<file path="config.mk">
export PLATFORM = ihp-sg13g2
export DESIGN_NAME = shift_mult_ctrl
export DESIGN_NICKNAME = d
export VERILOG_FILES = /design/src/rtl/shift_mult_ctrl.sv
export SDC_FILE = /design/constraint.sdc
export NUM_CORES = 1
export LEC_CHECK = 0
export BUFFER_PORTS_ARGS = -buffer_cell sg13g2_buf_2
export CAP_MARGIN = 20
export CORE_ASPECT_RATIO = 1.5
export CORE_UTILIZATION = 59
export DETAILED_ROUTE_END_ITERATION = 10
export GPL_TIMING_DRIVEN = 0
export HOLD_SLACK_MARGIN = 0.02
export PLACE_DENSITY = 0.85
export REMOVE_ABC_BUFFERS = 1
export SKIP_LAST_GASP = 1
export SLEW_MARGIN = 0
export SYNTH_ARGS = -nofsm -noshare
export SYNTH_HDL_FRONTEND = slang
export SYNTH_SLANG_ARGS = --single-unit
</file>
<file path="constraint.sdc">
create_clock -name clk -period 2.93 [get_ports clk]
set_clock_uncertainty 0.2 [all_clocks]
set_input_delay 0.293 -clock clk [delete_from_list [all_inputs] [get_ports clk]]
set_output_delay 0.293 -clock clk [all_outputs]
set_load 0.005 [all_outputs]
</file>
<file path="src/rtl/shift_mult_ctrl.sv">
// shift_mult_ctrl -- sequencer for a shift-and-add unsigned multiplier.
//
// Drives an external WIDTH-bit right-shift register (clear > load > shift).
// The multiplier is parallel-loaded into that register. The register then
// shifts for WIDTH cycles. Each cycle, sr_lsb selects whether the shifted
// multiplicand is added into a 2*WIDTH accumulator.
//
// Ports:
//   clk           rising-edge system clock
//   reset         asynchronous active-low reset
//   start         multiply request, sampled only in IDLE
//   abort         synchronous cancel, effective in LOAD or RUN
//   multiplicand  operand A, captured on accepted start
//   multiplier    operand B, captured on accepted start
//   sr_lsb        bit 0 of the external shift register
//   sr_clear      shift register clear (high in IDLE and DONE)
//   sr_load       shift register load (high in LOAD)
//   sr_in         shift register parallel load data
//   busy          high in LOAD and RUN
//   done          one-cycle pulse in DONE
//   product       result, held until the next accepted start
module shift_mult_ctrl #(
    parameter int unsigned WIDTH = 8,
    parameter int unsigned CNT_W = 4
) (
    input  logic               clk,
    input  logic               reset,
    input  logic               start,
    input  logic               abort,
    input  logic [WIDTH-1:0]   multiplicand,
    input  logic [WIDTH-1:0]   multiplier,
    input  logic               sr_lsb,
    output logic               sr_clear,
    output logic               sr_load,
    output logic [WIDTH-1:0]   sr_in,
    output logic               busy,
    output logic               done,
    output logic [2*WIDTH-1:0] product
);

    typedef enum logic [1:0] {
        S_IDLE,
        S_LOAD,
        S_RUN,
        S_DONE
    } state_t;

    localparam logic [CNT_W-1:0] LAST_CNT = CNT_W'(WIDTH - 1);

    state_t               state_q,   state_d;
    logic [CNT_W-1:0]     count_q,   count_d;
    logic [2*WIDTH-1:0]   acc_q,     acc_d;
    logic [2*WIDTH-1:0]   product_q, product_d;
    logic [WIDTH-1:0]     mcand_q,   mcand_d;
    logic [WIDTH-1:0]     mplier_q,  mplier_d;

    logic [2*WIDTH-1:0]   partial;
    logic [2*WIDTH-1:0]   acc_sum;

    always_comb begin
        state_d   = state_q;
        count_d   = count_q;
        acc_d     = acc_q;
        product_d = product_q;
        mcand_d   = mcand_q;
        mplier_d  = mplier_q;

        // Shifted multiplicand for the bit currently at the register's LSB.
        partial = '0;
        if (sr_lsb) begin
            partial = {{WIDTH{1'b0}}, mcand_q} << count_q;
        end
        acc_sum = acc_q + partial;

        case (state_q)
            S_IDLE: begin
                if (start) begin
                    mcand_d  = multiplicand;
                    mplier_d = multiplier;
                    acc_d    = '0;
                    count_d  = '0;
                    state_d  = S_LOAD;
                end
            end
            S_LOAD: begin
                state_d = abort ? S_IDLE : S_RUN;
            end
            S_RUN: begin
                if (abort) begin
                    state_d = S_IDLE;
                end else begin
                    acc_d   = acc_sum;
                    count_d = count_q + CNT_W'(1);
                    // Final bit: publish the sum on the same edge as the add.
                    if (count_q == LAST_CNT) begin
                        product_d = acc_sum;
                        state_d   = S_DONE;
                    end
                end
            end
            S_DONE: begin
                state_d = S_IDLE;
            end
            default: begin
                state_d = S_IDLE;
            end
        endcase
    end

    always_ff @(posedge clk or negedge reset) begin
        if (!reset) begin
            state_q   <= S_IDLE;
            count_q   <= '0;
            acc_q     <= '0;
            product_q <= '0;
            mcand_q   <= '0;
            mplier_q  <= '0;
        end else begin
            state_q   <= state_d;
            count_q   <= count_d;
            acc_q     <= acc_d;
            product_q <= product_d;
            mcand_q   <= mcand_d;
            mplier_q  <= mplier_d;
        end
    end

    // Outputs depend only on registered state.
    assign sr_clear = (state_q == S_IDLE) || (state_q == S_DONE);
    assign sr_load  = (state_q == S_LOAD);
    assign sr_in    = (state_q == S_LOAD) ? mplier_q : '0;
    assign busy     = (state_q == S_LOAD) || (state_q == S_RUN);
    assign done     = (state_q == S_DONE);
    assign product  = product_q;

endmodule
</file>
==> flow_summary.toml, run 1 <==
[outcome]
outcome = "complete, no violations"

[layout]
fillers = 517
antenna_cells = 0
ff_latch_area_sq_um = 2650
nNetsFinal = 529
syn2layout_area_growth_pct = 13.2
multi_input_area_sq_um = 3410
drive_gt1_share_pct = 15.4

[global_routing]
grt_pass1_vias = 3093
antenna_found_initial = 0
grt_pass1_wl_um = 19700
gr-total-overflow = 0
grt_usage_pct = 8.90
grt_max_degree = 9

[detailed_routing]
vias_per_cell = 6.54
wire_per_inst_um = 25.2
ant_nets = 0
drt_wl_total_um = 12800
drtIter0Drc = 223
first_pass_iters = 4
wl_metal4_um = 907
routed-wl-metal3_um = 4740
num_vias = 3320
drc = 0
metal2_length_um = 7160

[floorplanning]
core_sq_um = 10700
initial_core_util_pct = 61.0
die_area_sq_um = 19700
tapCellCount = 0
io_pins = 49
rows = 33
die_h_um = 164
die_x_um = 121

[power]
clockPowerShare_pct = 12.2
power_switching_share_pct = 26.5
power_frac_comb_pct = 32.4
power_frac_seq_pct = 55.4
power.internal_mw = 1.60
power_density_nw_per_um2 = 296
power.total_mw = 2.18
power_switching_mw = 0.577
peakVddDrop_mv = 3.45
p_leak_nw = 249

[synth]
synth.cell_area_sq_um = 6500
synth_cell_types = 34
yosysWarnings = 1
yosysSeqAreaShare_pct = 40.7
ys_ff_latch = 54
synthesis.instances = 418
ys.flop_type = "dfrbpq_1"
syn_avg_cell_area_sq_um = 15.6

[cts]
root_buffer = "buf_4"
clock_latency_ns = 0.23
htree_levels = 3
cts-buffers-inserted = 9
cts_sinks = 54
clockBufferDepth = 2
path_clk_slew_ns = 0.05
cts_tree = "built"

[setup_path]
slowest_delay_ns = 0.22
critPathBufInv = 6
cp_top_family = "compound AO/OA/AOI/OAI gates"
cp_slowest_cell = "dfrbpq_2"
cp_max_fo = 8
critical_path_arrival_ns = 2.68
endpoint_kind = "flop"
worstPathCellList = "buf_8 > buf_8 > buf_8 > mux2_2 > nand2_2 > a21o_1 > a221oi_1 > buf_2 > a21oi_2 > o21ai_1 > a221oi_1 > buf_1 > buf_1 > o21ai_1 > nand3_1 > a21oi_2 > xnor2_1 > a21oi_1 > o21ai_1"
critical_path_class = "reg2reg"
cp.required_ns = 2.84
startpoint_type = "flop"

[place]
gp_congestion = 0.511
port_buffers = 48
dpl.hpwl_um = 9630

[sta]
period_share_pct = 94.8
setup-violations-final = 0
finalHoldViolCount = 0
fmax_mhz = 360
drv_fanout = 0
relSlewSlack_pct = 86.5
slew_violations = 0
fin_crit_ns = 2.78
worst_pin_slew_ns = 0.339
holdWs_ns = 0.0505

[hold_path]
hp-class = "in2reg"

[job]
max_cap_violations = 0
-- flip-flops by register name, summed over array words and instances, names as in the netlist --
name      count
acc_q        16
state_q       2
count_q       4
mplier_q      8
product      16
mcand_q       8
-- cell usage after synthesis (3+ instances only) --
cell type,instances,area [sq um]
buf_2,8,72.6
and2_1,17,154
buf_1,14,102
nor2_1,28,203
mux2_1,26,472
nand3_1,5,45.4
nand2b_1,6,54.4
a221oi_1,8,116
xnor2_1,19,276
o21ai_1,49,445
dfrbpq_1,54,2650
nor2b_1,10,90.7
a21oi_1,19,172
mux4_1,3,114
nand2_1,50,363
nand3b_1,5,63.5
a22oi_1,14,152
nor3_1,6,54.4
xor2_1,8,116
inv_1,19,103
buf_4,6,87.1
or2_1,5,45.4
a21o_1,18,229
and3_1,4,50.8
-- what timing repair did --
action | in CTS | in global routing
hold buffers | 1 | 10
endpoints found under the setup margin | 14 | 10
setup buffers | 5 | 6
hold endpoints to repair | 1 | 10
pin swaps | 3 | 7
resized for setup | 7 | 13
-- cells in the final DEF (no fill, tap or decap), types with 8 or more instances in the layout --
cell type | Yosys | routed
nor2_1 | 28 | 27
dlygate4sd3_1 | 0 | 11
a21o_1 | 18 | 18
buf_2 | 8 | 51
a221oi_1 | 8 | 8
mux2_1 | 26 | 26
nand2_1 | 50 | 50
a21oi_1 | 19 | 19
o21ai_1 | 49 | 49
nor2b_1 | 10 | 10
xor2_1 | 8 | 8
a22oi_1 | 14 | 14
dfrbpq_1 | 54 | 53
buf_1 | 14 | 43
xnor2_1 | 19 | 19
inv_1 | 19 | 19
buf_4 | 6 | 11
and2_1 | 17 | 17
-- power by group through the flow --
stage | Combinational [mW] | Sequential (mW) | Clock, mW
4_1_cts | 0.653 | 1.20 | 0.271
5_1_grt | 0.765 | 1.21 | 0.304
3_3_place_gp | 0.541 | 1.26 | 0
3_5_place_dp | 0.639 | 1.21 | 0
2_1_floorplan | 0.434 | 1.23 | 0
6_report | 0.705 | 1.21 | 0.265
-- per-layer routing --
| layer | part of all wire, % | GRT usage (%) |
|---|---|---|
| Metal5 | 0.14 | 0 |
| Metal3 | 37 | 12.1 |
| Metal4 | 7.1 | 0.400 |
| Metal2 | 56 | 24.5 |
-- metrics by stage --
stage	instances	TNS, ns	cell area (sq um)	setup slack [ns]	util, %
after floorplan	387	0	6150	0.247	-
after global placement	435	-0.178	6580	-0.0730	61.8
after detailed placement	476	-2.81	6880	-0.361	64.6
after CTS	493	0	7110	0.0189	66.7
after global routing	508	-0.0381	7360	-0.0243	69.1
final	508	0	7360	0.151	69.1
-- cell families (layout without fill, tap and decap cells) --
kind of cell	after synthesis	in the layout	synth area share [%]
compound gates	110	110	17.6
xor+xnor	27	27	6.03
buf+inv	50	140	7.03
flops	54	54	40.7
mux	30	30	9.32
simple gates	147	147	19.4
-- cell type report --
type	count	area share [%]
inverters	19	1.45
flip-flops and latches	54	36.0
multi-input cells	314	46.3
repair buffers	110	14.3
clock buffers	9	1.77
clock inverters	2	0.148
-- final timing paths --
path                          endpoint  slack, ns             from  cells after the start
max                          acc_q[13]       0.15       count_q[0]                     19
min                         mcand_q[6]       0.05  multiplicand[6]                      2
max reg2reg                  acc_q[13]       0.15       count_q[0]                     19
min reg2reg                product[15]       0.08      product[15]                      2
max in group asynchronous  mplier_q[0]       1.68            reset                      4
min in group asynchronous   product[9]       0.29            reset                      2
Note: power is estimated with default switching activity, not from simulation.
==> run 2: changes to the inputs <==
--- a/config.mk
+++ b/config.mk
@@ -5,10 +5,11 @@
 export SDC_FILE = /design/constraint.sdc
 export NUM_CORES = 1
 export LEC_CHECK = 0
+export ABC_AREA = 1
 export BUFFER_PORTS_ARGS = -buffer_cell sg13g2_buf_2
 export CAP_MARGIN = 20
 export CORE_ASPECT_RATIO = 1.5
-export CORE_UTILIZATION = 59
+export CORE_UTILIZATION = 58
 export DETAILED_ROUTE_END_ITERATION = 10
 export GPL_TIMING_DRIVEN = 0
 export HOLD_SLACK_MARGIN = 0.02
==> run 2 against run 1 <==
Design area down 14%. Wire length down 20%. Largest power group unchanged. Final cell count down 8.7%. Die area down 9.2%. Sequential share of layout area up 5.6 points. Synthesized cell count down 8.1%. Flip-flop and latch count unchanged. Largest cell class is now registers. Sequential power down 7%. Critical path depth up 8. First-iteration DRC count down 14%. Clock power about the same. Register-to-register slack better by 0.18 ns.
==> flow_summary.toml, run 2 <==
[cts]
clock_latency_ns = 0.23
cts-buffers-inserted = 9
cts_sinks = 54
path_clk_slew_ns = 0.05
cts_tree = "built"
clockBufferDepth = 2
root_buffer = "buf_4"
cts_setup_buffers = 0
htree_levels = 3

[sta]
worst_pin_slew_ns = 0.344
period_share_pct = 88.6
fmax_mhz = 385
setup-violations-final = 0
relSlewSlack_pct = 86.3
fin_crit_ns = 2.60
finalHoldViolCount = 0
rsz0062_at_grt = "no"
slew_violations = 0
worst_slack_ns = 0.334
drv_fanout = 0
fin_setup_tns_ns = 0

[global_routing]
grt_max_degree = 9
gr-total-overflow = 0
grt_pass1_wl_um = 16600
grt_pass1_vias = 2690
antenna_found_initial = 0
grt_usage_pct = 8.14

[detailed_routing]
wire_per_inst_um = 22.0
drc = 0
first_pass_iters = 4
drtIter0Drc = 191
ant_nets = 0
num_vias = 2745
drt_wl_total_um = 10200
vias_per_cell = 5.92

[place]
gp_congestion = 0.512
port_buffers = 48
dpl_cell_area_sq_um = 6150
dpl.hpwl_um = 7990
pre_cts_ws_ns = 0.162

[hold_path]
hold_start = "multiplicand[7]"
min_path_cells = 3
holdPathEnd = "mcand_q[7]"
hp-class = "in2reg"

[setup_path]
cp_max_fo = 8
critical_path_class = "reg2reg"
critical_path_arrival_ns = 2.51
r2r_end = "acc_q[15]"
endpoint_kind = "flop"
r2r_cells = 27
reg2reg_slack_ns = 0.33
r2r-start = "count_q[1]"
cp.required_ns = 2.85
startpoint_type = "flop"

[synth]
yosys.area.top_type_share_pct = 47.2
synth.area.mux_share_pct = 7.44
synth_most_common_cell = "nand2_1"
synth_compound_area_share_pct = 10.0
synthTopCellsByArea = "dfrbpq_1, nand2_1, mux2_1, o21ai_1, inv_1"
yosys.area_share.simple_pct = 26.5
yosysWarnings = 1
synth_cell_types = 28
yosysSeqAreaShare_pct = 47.2
synth_comb_area_leader = "simple AND/OR/NAND/NOR gates"
synth-xor-area-share_pct = 2.85
ys_ff_latch = 54
synth_top_cells_by_count = "nand2_1, dfrbpq_1, inv_1"
ys.flop_type = "dfrbpq_1"
syn_avg_cell_area_sq_um = 14.6
yosys.area.top_type = "dfrbpq_1"
synth.cell_area_sq_um = 5610
synthesis.instances = 384

[floorplanning]
io_pins = 49
die_area_sq_um = 17900
die_x_um = 115
die_h_um = 155
rows = 31
initial_core_util_pct = 60.1
core_sq_um = 9340
tapCellCount = 0

[power]
power_switching_mw = 0.363
power_switching_share_pct = 21.3
peakVddDrop_mv = 2.72
power_frac_comb_pct = 18.8
power.total_mw = 1.70
p_leak_nw = 220
clockPowerShare_pct = 15.7
power_density_nw_per_um2 = 268
power_frac_seq_pct = 65.5
power.internal_mw = 1.34

[layout]
ff_latch_area_sq_um = 2650
nNetsFinal = 485
postLayoutCellArea_sq_um = 6370
drive_gt1_share_pct = 16.6
multi_input_area_sq_um = 2630
antenna_cells = 0
syn2layout_area_growth_pct = 13.5
mostFrequentLayoutCell = "nand2_1"
fillers = 467
fin_util_pct = 68.2
final_cell_mix = "nand2_1, dfrbpq_1, buf_2"

[outcome]
outcome = "complete, no violations"

[job]
max_cap_violations = 0
[run 2: changes by cell type in the layout (fill, tap and decap cells not counted), moves of 6 or more]
cell / delta
and2_1: -15
nand2_2: +9
a221oi_1: -6
inv_1: +25
nand2_1: +36
a22oi_1: -12
a21o_1: -16
buf_1: -20
o21ai_1: -14
xnor2_1: -13
nor2b_1: +8
dlygate4sd3_1: -7
nand3_1: +18
[run 2: repair_timing]
action                                  4_1_cts  5_1_grt
endpoints found under the setup margin        0        7
resized for setup                             0        4
endpoints found under the hold margin         1        3
hold buffers                                  1        3
[run 2: worst max-delay path by stage]
stage	from	end	slack (ns)	cells past startpoint
after detailed placement	count_q[1]	product[15]	0.16	26
after global placement	sr_lsb	product[15]	0.32	25
final	count_q[1]	acc_q[15]	0.33	27
after global routing	count_q[0]	product[14]	0.05	24
after floorplan	sr_lsb	product[14]	0.70	23
after CTS	count_q[1]	acc_q[14]	0.15	27
[run 2: through the flow]
stage | hold WS (ns) | std cells
6_report | 0.0310 | 464
4_1_cts | 0.0232 | 461
5_1_grt | 0.0206 | 464
2_1_floorplan | 0.0679 | 376
3_5_place_dp | 0.0817 | 449
3_3_place_gp | 0.0777 | 424
[run 2: power groups by stage]
stage	Sequential (mW)	Clock (mW)	Combinational [mW]
2_1_floorplan	1.13	0	0.207
3_3_place_gp	1.13	0	0.285
3_5_place_dp	1.13	0	0.311
4_1_cts	1.12	0.274	0.317
5_1_grt	1.12	0.299	0.356
6_report	1.12	0.268	0.320
[run 2: worst max-delay path, stage by stage (launching register included)]
cell and delay, ns:
dfrbpq_1 0.19, buf_2 0.14, inv_8 0.03, buf_2 0.11, nand2_2 0.07, nor2_2 0.10, nand2_2 0.09, nor2_2 0.09
a21oi_2 0.09, o21ai_1 0.15, nand2_1 0.09, nand2_2 0.06, nand2_2 0.06, nand2_2 0.05, nand2_2 0.05, nand3_1 0.05
nand3_1 0.10, nand2_1 0.07, nand3_1 0.09, nand2_1 0.07, nand3_1 0.11, nand2_1 0.07, nand2_2 0.07, nand2_2 0.04
nand2_1 0.05, nand2_1 0.05, nand3_1 0.09, nand2_1 0.04
[run 2: cells by family after synthesis]
family / after synthesis
multiplexers: 23
XOR/XNOR: 11
flip-flops: 54
buffers and inverters: 53
AO/OA/AOI/OAI: 59
AND/OR/NAND/NOR: 184
[run 2: final cells by class]
type	instances	area share, %
clock inverters	2	0.171
inverters	45	4.10
multi-input cells	277	41.4
repair buffers	77	10.8
clock buffers	9	2.05
flip-flops and latches	54	41.6
[run 2: per-layer routing]
layer   part of all wire [%]  vias up  routed length [um]  global-route usage, %
Metal3                    40       82                4040                   11.4
Metal5                     0        -                   0                      0
Metal4                   5.9        0                 605                  0.593
Metal1                     -     1441                   -                      -
Metal2                    55     1222                5580                   22.3
==> run 3: changes to the inputs <==
==> constraint.sdc (replaced) <==
create_clock -name clk -period 2.93 [get_ports clk]
set_clock_uncertainty 0.2 [all_clocks]
set_input_delay 0.1465 -clock clk [delete_from_list [all_inputs] [get_ports clk]]
set_output_delay 0.1465 -clock clk [all_outputs]
set_load 0.005 [all_outputs]
==> run 3 against run 2 <==
Total power up 1.5%. Sequential power about the same. Combinational power up 6%. Wire length up 12%. Critical path depth unchanged. Utilization up 2.3 points. First-iteration DRC count down 9.4%. Register-to-register slack worse by 0.03 ns. Flip-flop and latch count unchanged. Design area up 3.3%. Count of clock-buffer cells in the layout unchanged. Largest cell class unchanged. Worst hold slack better by 0.064 ns.
==> flow_summary.toml, run 3 (synthesized netlist as in run 2, its figures left out) <==
[outcome]
outcome = "complete, no violations"

[floorplanning]
rows = 31
die_area_sq_um = 17900
tapCellCount = 0
die_x_um = 115
initial_core_util_pct = 60.1
die_h_um = 155
io_pins = 49
core_sq_um = 9340

[global_routing]
antenna_found_initial = 0
grt_max_degree = 9
use_metal2_pct = 26.5
gr-total-overflow = 0
grt_pass1_wl_um = 18100
grt_usage_pct = 8.99
grt_pass1_vias = 2769
use_metal4_pct = 0.350
metal3_usage_pct = 11.4
grt.busiest_layer = "Metal2"

[layout]
fillers = 437
final_cell_mix = "nand2_1, dfrbpq_1, buf_2"
mostFrequentLayoutCell = "nand2_1"
nNetsFinal = 498
final_cells = 477
drive_gt1_share_pct = 16.1
syn2layout_area_growth_pct = 17.3
antenna_cells = 0
postLayoutCellArea_sq_um = 6580

[setup_path]
critical_path_class = "reg2reg"
startpoint_type = "flop"
slowest_delay_ns = 0.21
cp_top_family = "simple AND/OR/NAND/NOR gates"
r2r_end = "acc_q[15]"
cp_max_fo = 8
critical_path_arrival_ns = 2.54
cp.required_ns = 2.85
critPathMostFrequentCell = "nand2_2"
critPathBufInv = 3
endpoint_kind = "flop"
reg2reg_slack_ns = 0.31
cp_slowest_cell = "dfrbpq_1"
r2r-start = "count_q[1]"
r2r_cells = 27

[power]
clockPowerShare_pct = 15.6
power_frac_seq_pct = 64.8
p_leak_nw = 214
power.total_mw = 1.73
power.internal_mw = 1.35
power_density_nw_per_um2 = 263
peakVddDrop_mv = 2.83
power_switching_mw = 0.380
power_frac_comb_pct = 19.6
power_switching_share_pct = 22.0

[sta]
drv_fanout = 0
setup-violations-final = 0
holdWs_ns = 0.0946
rsz0062_at_grt = "no"
fin_crit_ns = 2.62
fmax_mhz = 381
fin_setup_tns_ns = 0
finalHoldViolCount = 0
period_share_pct = 89.6
slew_violations = 0
worst_pin_slew_ns = 0.353
relSlewSlack_pct = 85.9

[place]
dpl_cell_area_sq_um = 6150
port_buffers = 48
dp_cells = 449
dpl.hpwl_um = 7990
gp_congestion = 0.512

[cts]
clock_latency_ns = 0.23
path_clk_slew_ns = 0.05
cts_setup_buffers = 0
root_buffer = "buf_4"
cts_sinks = 54
cts-buffers-inserted = 9
cts_tree = "built"
clockBufferDepth = 2
htree_levels = 3

[detailed_routing]
metal2_length_um = 6380
drt_wl_total_um = 11400
ant_nets = 0
wl_metal4_um = 824
vias_per_cell = 6.02
num_vias = 2872
drc = 0
drtIter0Drc = 173
routed-wl-metal3_um = 4210
first_pass_iters = 4
wire_per_inst_um = 23.9

[job]
max_cap_violations = 0

[hold_path]
hp-class = "reg2reg"
hold_start = "product[0]"
min_path_cells = 2
holdPathEnd = "product[0]"
run 3: worst max path at each step:
| stage | from | end | slack (ns) | cells past startpoint |
|---|---|---|---|---|
| detailed placement | count_q[1] | product[15] | 0.16 | 26 |
| global route | count_q[1] | product[14] | 0.03 | 27 |
| CTS | count_q[1] | acc_q[14] | 0.15 | 27 |
| finish | count_q[1] | acc_q[15] | 0.31 | 27 |
| floorplan | count_q[0] | product[14] | 0.72 | 24 |
| global placement | count_q[0] | product[15] | 0.36 | 25 |
run 3: cell type report:
| type | count | area, sq um | share of cell area [%] |
|---|---|---|---|
| Timing Repair Buffer | 90 | 898 | 13.7 |
| Clock inverter | 2 | 10.9 | 0.165 |
| Multi-Input combinational cell | 277 | 2630 | 40.0 |
| Sequential cell | 54 | 2650 | 40.2 |
| Inverter | 45 | 261 | 3.97 |
| Clock buffer | 9 | 131 | 1.99 |
run 3: what timing repair did:
action,in CTS,in global routing
setup endpoints to repair,0,8
hold endpoints to repair,18,0
resized for setup,0,4
hold buffers,17,0
run 3: tightest hold or removal path: stages (launching register included):
cell	delay (ns)
dfrbpq_1	0.18
nand2_1	0.04
o21ai_1	0.04
run 3: per-layer routing:
metal / up-vias / part of all wire, %
Metal1: 1467 / -
Metal2: 1304 / 56
Metal3: 101 / 37
Metal4: 0 / 7.2
Metal5: - / 0
run 3: power by group through the flow:
| stage | combinational, mW | sequential [mW] | clock, mW |
|---|---|---|---|
| floorplan | 0.207 | 1.13 | 0 |
| finish | 0.338 | 1.12 | 0.271 |
| CTS | 0.329 | 1.12 | 0.274 |
| detailed placement | 0.311 | 1.13 | 0 |
| global placement | 0.285 | 1.13 | 0 |
| global route | 0.372 | 1.12 | 0.303 |
run 3: per-stage QoR:
step                      setup slack [ns]  utilization [%]
after floorplan                      0.719                -
after global placement               0.362             63.9
after detailed placement             0.162             65.9
after CTS                            0.151             70.3
after global routing                0.0281             70.5
final                                0.306             70.5
